===== src/rtl/uart_stream_pkg.sv =====
// Shared byte-protocol constants and decoder state encoding for the UART
// stream converters (bytes-to-packets here, packets-to-bytes on transmit).
package uart_stream_pkg;

  localparam int unsigned BYTE_W = 8;

  localparam logic [BYTE_W-1:0] SOP_CHAR     = 8'h7A;
  localparam logic [BYTE_W-1:0] EOP_CHAR     = 8'h7B;
  localparam logic [BYTE_W-1:0] CHANNEL_CHAR = 8'h7C;
  localparam logic [BYTE_W-1:0] ESCAPE_CHAR  = 8'h7D;
  localparam logic [BYTE_W-1:0] ESCAPE_XOR   = 8'h20;

  typedef enum logic [1:0] {
    NORMAL   = 2'd0,
    ESC      = 2'd1,
    CHAN     = 2'd2,
    CHAN_ESC = 2'd3
  } state_t;

endpackage


===== src/rtl/uart_bytes_to_packets_if.sv =====
// Byte-sink and packet-source handshake bundle of the bytes-to-packets decoder.
// Optional out_error exists only when UART_B2P_ERROR_EN is defined.
// master: the decoder; slave: the surrounding byte source / packet sink.
interface uart_bytes_to_packets_if #(
  parameter int unsigned CHANNEL_WIDTH = 8
);
  import uart_stream_pkg::*;

  logic                     in_ready;
  logic                     in_valid;
  logic [BYTE_W-1:0]        in_data;
  logic                     out_ready;
  logic                     out_valid;
  logic [BYTE_W-1:0]        out_data;
  logic                     out_startofpacket;
  logic                     out_endofpacket;
  logic [CHANNEL_WIDTH-1:0] out_channel;
`ifdef UART_B2P_ERROR_EN
  logic                     out_error;
`endif

  modport master (
    input  in_valid, in_data, out_ready,
    output in_ready, out_valid, out_data, out_startofpacket, out_endofpacket, out_channel
`ifdef UART_B2P_ERROR_EN
    , output out_error
`endif
  );

  modport slave (
    output in_valid, in_data, out_ready,
    input  in_ready, out_valid, out_data, out_startofpacket, out_endofpacket, out_channel
`ifdef UART_B2P_ERROR_EN
    , input out_error
`endif
  );

endinterface


===== src/rtl/uart_bytes_to_packets.sv =====
// Decodes the UART host byte protocol (SOP/EOP/channel markers, escape) into
// an Avalon-ST packet stream through a single output register.
// Optional packet framing error flag: define UART_B2P_ERROR_EN.
module uart_bytes_to_packets
  import uart_stream_pkg::*;
#(
  parameter int unsigned CHANNEL_WIDTH = 8
) (
  input  logic                    clk,
  input  logic                    reset,
  uart_bytes_to_packets_if.master bus
);

  state_t                   r_state;
  state_t                   w_state_nxt;
  logic                     r_sop_pend;
  logic                     r_eop_pend;
  logic [CHANNEL_WIDTH-1:0] r_chan;

  logic                     r_out_valid;
  logic [BYTE_W-1:0]        r_out_data;
  logic                     r_out_sop;
  logic                     r_out_eop;
  logic [CHANNEL_WIDTH-1:0] r_out_chan;

  logic                     w_in_ready;
  logic                     w_accept;
  logic                     w_emit;
  logic [BYTE_W-1:0]        w_beat_data;
  logic                     w_sop_pend_nxt;
  logic                     w_eop_pend_nxt;
  logic [CHANNEL_WIDTH-1:0] w_chan_nxt;

  // Input is taken whenever the output register is empty or draining
  assign w_in_ready = !r_out_valid || bus.out_ready;
  assign w_accept   = bus.in_valid && w_in_ready;

  // Decode state register
  always_ff @(posedge clk or posedge reset) begin
    if (reset) r_state <= NORMAL;
    else       r_state <= w_state_nxt;
  end

  // Next decode state, advancing only on an accepted byte
  always_comb begin
    w_state_nxt = r_state;
    if (w_accept) begin
      case (r_state)
        NORMAL: begin
          if (bus.in_data == CHANNEL_CHAR)     w_state_nxt = CHAN;
          else if (bus.in_data == ESCAPE_CHAR) w_state_nxt = ESC;
        end
        ESC:      w_state_nxt = NORMAL;
        CHAN:     w_state_nxt = (bus.in_data == ESCAPE_CHAR) ? CHAN_ESC : NORMAL;
        CHAN_ESC: w_state_nxt = NORMAL;
        default:  w_state_nxt = NORMAL;
      endcase
    end
  end

  // Per-byte action: beat emission, pending flag and channel updates
  always_comb begin
    w_emit         = 1'b0;
    w_beat_data    = bus.in_data;
    w_sop_pend_nxt = r_sop_pend;
    w_eop_pend_nxt = r_eop_pend;
    w_chan_nxt     = r_chan;
    if (w_accept) begin
      case (r_state)
        NORMAL: begin
          if (bus.in_data == SOP_CHAR)      w_sop_pend_nxt = 1'b1;
          else if (bus.in_data == EOP_CHAR) w_eop_pend_nxt = 1'b1;
          else if ((bus.in_data != CHANNEL_CHAR) && (bus.in_data != ESCAPE_CHAR))
            w_emit = 1'b1;
        end
        ESC: begin
          w_emit      = 1'b1;
          w_beat_data = bus.in_data ^ ESCAPE_XOR;
        end
        CHAN: begin
          if (bus.in_data != ESCAPE_CHAR) w_chan_nxt = CHANNEL_WIDTH'(bus.in_data);
        end
        CHAN_ESC: w_chan_nxt = CHANNEL_WIDTH'(bus.in_data ^ ESCAPE_XOR);
        default: ;
      endcase
    end
    if (w_emit) begin
      w_sop_pend_nxt = 1'b0;
      w_eop_pend_nxt = 1'b0;
    end
  end

  // Pending flags, channel register and the single output beat register
  always_ff @(posedge clk or posedge reset) begin
    if (reset) begin
      r_sop_pend  <= 1'b0;
      r_eop_pend  <= 1'b0;
      r_chan      <= '0;
      r_out_valid <= 1'b0;
      r_out_data  <= '0;
      r_out_sop   <= 1'b0;
      r_out_eop   <= 1'b0;
      r_out_chan  <= '0;
    end else begin
      r_sop_pend <= w_sop_pend_nxt;
      r_eop_pend <= w_eop_pend_nxt;
      r_chan     <= w_chan_nxt;
      if (w_emit) begin
        r_out_valid <= 1'b1;
        r_out_data  <= w_beat_data;
        r_out_sop   <= r_sop_pend;
        r_out_eop   <= r_eop_pend;
        r_out_chan  <= r_chan;
      end else if (bus.out_ready) begin
        r_out_valid <= 1'b0;
      end
    end
  end

`ifdef UART_B2P_ERROR_EN
  logic r_in_packet;
  logic r_out_error;

  // Track packet framing; flag SOP inside a packet or data outside one
  always_ff @(posedge clk or posedge reset) begin
    if (reset) begin
      r_in_packet <= 1'b0;
      r_out_error <= 1'b0;
    end else if (w_emit) begin
      r_out_error <= r_sop_pend ? r_in_packet : !r_in_packet;
      if (r_eop_pend)      r_in_packet <= 1'b0;
      else if (r_sop_pend) r_in_packet <= 1'b1;
    end
  end

  assign bus.out_error = r_out_error;
`endif

  assign bus.in_ready          = w_in_ready;
  assign bus.out_valid         = r_out_valid;
  assign bus.out_data          = r_out_data;
  assign bus.out_startofpacket = r_out_sop;
  assign bus.out_endofpacket   = r_out_eop;
  assign bus.out_channel       = r_out_chan;

endmodule


===== src/flat_wrapper.sv =====
// flat-port wrapper written by rule: the top's interface ports become plain ports
module uart_bytes_to_packets_flat import uart_stream_pkg::*;
#(
  parameter int unsigned CHANNEL_WIDTH = 8
)
  (clk, reset, bus_in_valid, bus_in_data, bus_out_ready, bus_in_ready, bus_out_valid, bus_out_data, bus_out_startofpacket, bus_out_endofpacket, bus_out_channel);
  uart_bytes_to_packets_if #(.CHANNEL_WIDTH(CHANNEL_WIDTH)) bus_i ();
  input  logic clk;
  input  logic reset;
  input wire logic [$bits(bus_i.in_valid)-1:0] bus_in_valid;
  input wire logic [$bits(bus_i.in_data)-1:0] bus_in_data;
  input wire logic [$bits(bus_i.out_ready)-1:0] bus_out_ready;
  output wire logic [$bits(bus_i.in_ready)-1:0] bus_in_ready;
  output wire logic [$bits(bus_i.out_valid)-1:0] bus_out_valid;
  output wire logic [$bits(bus_i.out_data)-1:0] bus_out_data;
  output wire logic [$bits(bus_i.out_startofpacket)-1:0] bus_out_startofpacket;
  output wire logic [$bits(bus_i.out_endofpacket)-1:0] bus_out_endofpacket;
  output wire logic [$bits(bus_i.out_channel)-1:0] bus_out_channel;
  assign bus_i.in_valid = bus_in_valid;
  assign bus_i.in_data = bus_in_data;
  assign bus_i.out_ready = bus_out_ready;
  assign bus_in_ready = bus_i.in_ready;
  assign bus_out_valid = bus_i.out_valid;
  assign bus_out_data = bus_i.out_data;
  assign bus_out_startofpacket = bus_i.out_startofpacket;
  assign bus_out_endofpacket = bus_i.out_endofpacket;
  assign bus_out_channel = bus_i.out_channel;
  uart_bytes_to_packets #(.CHANNEL_WIDTH(CHANNEL_WIDTH)) u_core (.clk(clk), .reset(reset), .bus(bus_i));
endmodule

===== config.mk =====
export PLATFORM = ihp-sg13g2
export DESIGN_NAME = uart_bytes_to_packets_flat
export DESIGN_NICKNAME = d
export VERILOG_FILES = /design/src/rtl/uart_stream_pkg.sv /design/src/rtl/uart_bytes_to_packets_if.sv /design/src/rtl/uart_bytes_to_packets.sv /design/src/flat_wrapper.sv
export SDC_FILE = /design/constraint.sdc
export NUM_CORES = 1
export LEC_CHECK = 0
export ABC_AREA = 1
export BUFFER_PORTS_ARGS = -buffer_cell sg13g2_buf_2
export CORE_MARGIN = 17
export CORE_UTILIZATION = 30
export CTS_CLUSTER_SIZE = 7
export DETAILED_ROUTE_END_ITERATION = 7
export GPL_TIMING_DRIVEN = 0
export PLACE_DENSITY = 0.56
export SLEW_MARGIN = 20
export SYNTH_ARGS = -nofsm -noshare
export SYNTH_HDL_FRONTEND = slang
export SYNTH_SLANG_ARGS = --single-unit

===== constraint.sdc =====
create_clock -name clk -period 1 [get_ports clk]
set_clock_uncertainty 0.05 [all_clocks]
set_input_delay 0.1 -clock clk [delete_from_list [all_inputs] [get_ports clk]]
set_output_delay 0.1 -clock clk [all_outputs]
set_load 0.05 [all_outputs]

==> parameters.txt <==
Parameter                              Value

Run status
  Run status ... complete, no violations

Layout
  Filler-free cell count of the finished design ... 249
  Diodes inserted ... 0
  Total Nets Final ... 256
  Most frequent standard cell in the layout excluding fill and tap cells ... sg13g2_nand2_1
  Most used cells in the layout excluding fill and tap cells ... sg13g2_nand2_1, sg13g2_buf_2, sg13g2_dfrbpq_1
  Fraction of layout instances using a drive strength above 1 ... 41.0%
  Area added between synthesis and finish ... 40.0%
  Filler Cells Inserted ... 552

Critical path
  Maximum fanout count along the critical path ... 8
  R2r endpoint ... u_core.r_chan[7]$_DFFE_PP0P_
  Required time at the endpoint of the critical path ... 1.04 ns
  Worst stage delay on the critical path ... 0.19 ns
  Worst reg2reg startpoint ... u_core.bus.out_valid$_DFFE_PP0P_
  Cells traversed along the worst timing path ... a21oi_2 -> inv_4 -> buf_8 -> nor2_2 -> nand2_2 -> buf_8 -> buf_16 -> o21ai_1
  Setup slack of the most critical reg-to-reg path ... 0.006 ns
  Critical path arrival ... 1.04 ns
  Launching element of the worst setup path ... u_core.bus.out_valid$_DFFE_PP0P_
  Family with the most delay on the worst path ... buffers and inverters
  Most repeated library cell on the critical path ... sg13g2_buf_8
  Standard cell with the maximum stage delay on the critical path ... sg13g2_dfrbpq_2
  Buffering stage count on the worst path with inverters included ... 4
  Category of the worst setup path capture point ... register
  R2r worst-path depth ... 8
  Critical path type ... register to register
  Startpoint types ... register

Timing
  Post-layout minimum cycle time ... 0.994 ns
  Period Utilization, post-route ... 99.4%
  Final-report hold violation count ... 0
  Unrepaired setup endpoints after global routing ... yes
  Max_slew headroom ... 90.5%
  Highest achievable clock rate ... 1010 MHz
  Max-slew violation total from the final report ... 0
  Number of max-fanout violations in the final report ... 0
  Final worst setup slack ... 0.00634 ns
  Setup violation total in the final timing report ... 0
  Slew at the pin closest to its max-slew limit ... 0.238 ns

Routing
  Remaining antenna violation count ... 0
  Mean number of vias per cell ... 5.17
  Iteration-0 DRC count of the detailed router ... 81
  Initial DRT Pass Iterations ... 4
  Wirelength, routed ... 5750 microns
  Routed WL per cell ... 23.1 microns
  DRC viols ... 0
  Routed via count ... 1288

Floorplanning
  Well-tap cell count ... 0
  Num ports ... 32
  Die X-Extent ... 130 microns
  Std-Cell Core Area ... 0.00867 sq mm
  Effective utilization at floorplan ... 31.8%
  Number of cell rows ... 24
  Full die area ... 0.0169 sq mm
  Die height ... 130 microns

Place
  Estimated wirelength of the detail-placed design ... 4160 microns
  Port Buffer Count ... 31
  Inst Count DP ... 210
  RD Place Congestion ... 0.471
  Setup WS pre-CTS ... -0.419 ns

Worst hold path
  Origin of the worst min-delay path ... bus_in_data[2]
  End point of the worst hold path ... u_core.bus.out_data[2]$_DFFE_PP0P_
  Worst min path class ... input pin to register
  Cell depth of the worst hold path ... 3

Yosys
  Number of warnings printed during yosys synthesis ... 1
  Post-Synthesis Mean Instance Area ... 16.5 sq um
  Fraction of the yosys area taken by sequential cells ... 55.1%
  Mapped cell area ... 0.00276 sq mm
  Number of storage elements in the synthesis netlist ... 31
  Number of standard cells after synthesis ... 167
  Unique cell type count in the Yosys netlist ... 19
  Primary flip-flop cell chosen by synthesis mapping ... sg13g2_dfrbpq_1
  Net count of the mapped netlist ... 179

GRT
  Pin count of the biggest net entering global routing ... 9
  Total grt overflow ... 0
  Number of antenna violations at the first check in global routing ... 0
  Number of global-route vias before repair ... 1315
  Global-route total usage across every layer ... 4.87%
  Wire length of the first global-routing pass ... 8740 microns

Clock network
  Root Buffer Master ... sg13g2_buf_4
  H-tree Lvls ... 3
  TritonCTS clock tree ... done
  Number of buffers added by the clock tree synthesis step ... 9
  Total clock sinks ... 31
  Clock transition at the registers of the reported paths ... 0.04 ns
  Clock network latency to the later pin of the worst-skew pair ... 0.23 ns
  Largest buffer count on any clock path ... 2

Power
  Power density relative to cell area ... 1240 mW/mm^2
  Switching share of power ... 30.5%
  Maximum vdd drop ... 16.4 mV
  Switch Pwr ... 0.00146 W
  Leakage Power ... 323 nW
  Sequential share of power ... 47.1%
  Relative contribution of the clock network to total power ... 15.0%
  Internal power component ... 0.00332 W
  Part of the power in combinational logic ... 37.9%

Run
  Number of maximum-capacitance violations ... 0
-- through the flow --
step                      util [%]  setup TNS (ns)  total power, W  area, sq um  hold WS [ns]
after floorplan                  -               0         0.00323         2760         0.147
after global routing          44.5          -0.651         0.00501         3860       0.00397
after detailed placement      36.1           -7.47         0.00367         3130         0.226
after CTS                     40.7          -0.572         0.00457         3520       0.00508
final                         44.5               0         0.00478         3860        0.0194
after global placement        35.1           -5.74         0.00361         3040         0.225
-- kinds of logic after synthesis --
family          Yosys count  synth area share [%]
simple gates            100                  29.8
compound gates           13                  4.87
flops                    31                  55.1
buf+inv                  21                  9.15
xor+xnor                  2                  1.05
-- registers in the layout, summed over array words and instances, names as in the netlist --
signal,flops
u_core.bus.out_channel,8
u_core.bus.out_data,8
u_core.r_chan,8
u_core.r_state,2
u_core.bus.out_endofpacket,1
u_core.bus.out_startofpacket,1
u_core.bus.out_valid,1
u_core.r_eop_pend,1
u_core.r_sop_pend,1
-- layout make-up --
cell class,count,area (sq um),share of cell area [%]
sequential,31,1520,39.5
multi-input combinational,115,1040,27.0
timing repair buffer,66,836,21.7
buffer,7,178,4.61
clock buffer,15,174,4.52
inverter,14,96.2,2.49
clock inverter,1,5.44,0.141
-- cell usage after synthesis, types with 2 or more instances --
| library cell | count | area [sq um] |
|---|---|---|
| sg13g2_nand2_1 | 57 | 414 |
| sg13g2_nor2_1 | 4 | 29.0 |
| sg13g2_inv_1 | 7 | 38.1 |
| sg13g2_dfrbpq_1 | 31 | 1520 |
| sg13g2_a21oi_1 | 2 | 18.1 |
| sg13g2_nand3_1 | 22 | 200 |
| sg13g2_buf_4 | 3 | 43.5 |
| sg13g2_nor2_2 | 5 | 54.4 |
| sg13g2_nand2_2 | 9 | 98.0 |
| sg13g2_a21oi_2 | 3 | 43.5 |
| sg13g2_inv_2 | 6 | 43.5 |
| sg13g2_buf_8 | 3 | 70.8 |
| sg13g2_o21ai_1 | 8 | 72.6 |
| sg13g2_nor3_1 | 2 | 18.1 |
-- power groups by stage --
stage	Clock, W	Combinational, W	Sequential [W]
4_1_cts	0.000728	0.00158	0.00226
5_1_grt	0.000784	0.00194	0.00229
3_3_place_gp	0	0.00135	0.00227
6_report	0.000715	0.00181	0.00225
2_1_floorplan	0	0.000484	0.00275
3_5_place_dp	0	0.00140	0.00228
-- worst reg2reg max path, delay by kind of cell (launching register included) --
kind | cells | stage delay (ns)
compound gates | 2 | 0.20
simple gates | 2 | 0.12
buf+inv | 4 | 0.29
flops | 1 | 0.19
-- how the worst max path moves through the flow --
stage | slack (ns) | cells past startpoint | end
4_1_cts | -0.05 | 10 | u_core.bus.out_channel[7]$_DFFE_PP0P_
2_1_floorplan | 0.04 | 8 | u_core.bus.out_channel[0]$_DFFE_PP0P_
3_3_place_gp | -0.19 | 2 | u_core.bus.out_endofpacket$_DFFE_PP0P_
5_1_grt | -0.05 | 8 | u_core.r_chan[7]$_DFFE_PP0P_
6_report | 0.006 | 8 | u_core.r_chan[7]$_DFFE_PP0P_
3_5_place_dp | -0.42 | 11 | u_core.bus.out_channel[0]$_DFFE_PP0P_
-- repair_timing --
| action | in CTS | in global routing |
|---|---|---|
| resized for setup | 20 | 34 |
| setup endpoints to repair | 26 | 28 |
| hold endpoints to repair | 0 | 4 |
| pin swaps | 12 | 12 |
| hold buffers | 0 | 4 |
| setup buffers | 13 | 7 |
-- routing by layer --
metal   routed length (microns)  GRT usage (%)  vias to the layer above  share of wire, %
Metal4                      107              0                        0               1.9
Metal1                        -              -                      719                 -
Metal3                     2410           7.77                       16                42
Metal5                        0              0                        -                 0
Metal2                     3240           12.3                      553                56
No activity file was read; power rests on OpenSTA's default activity.
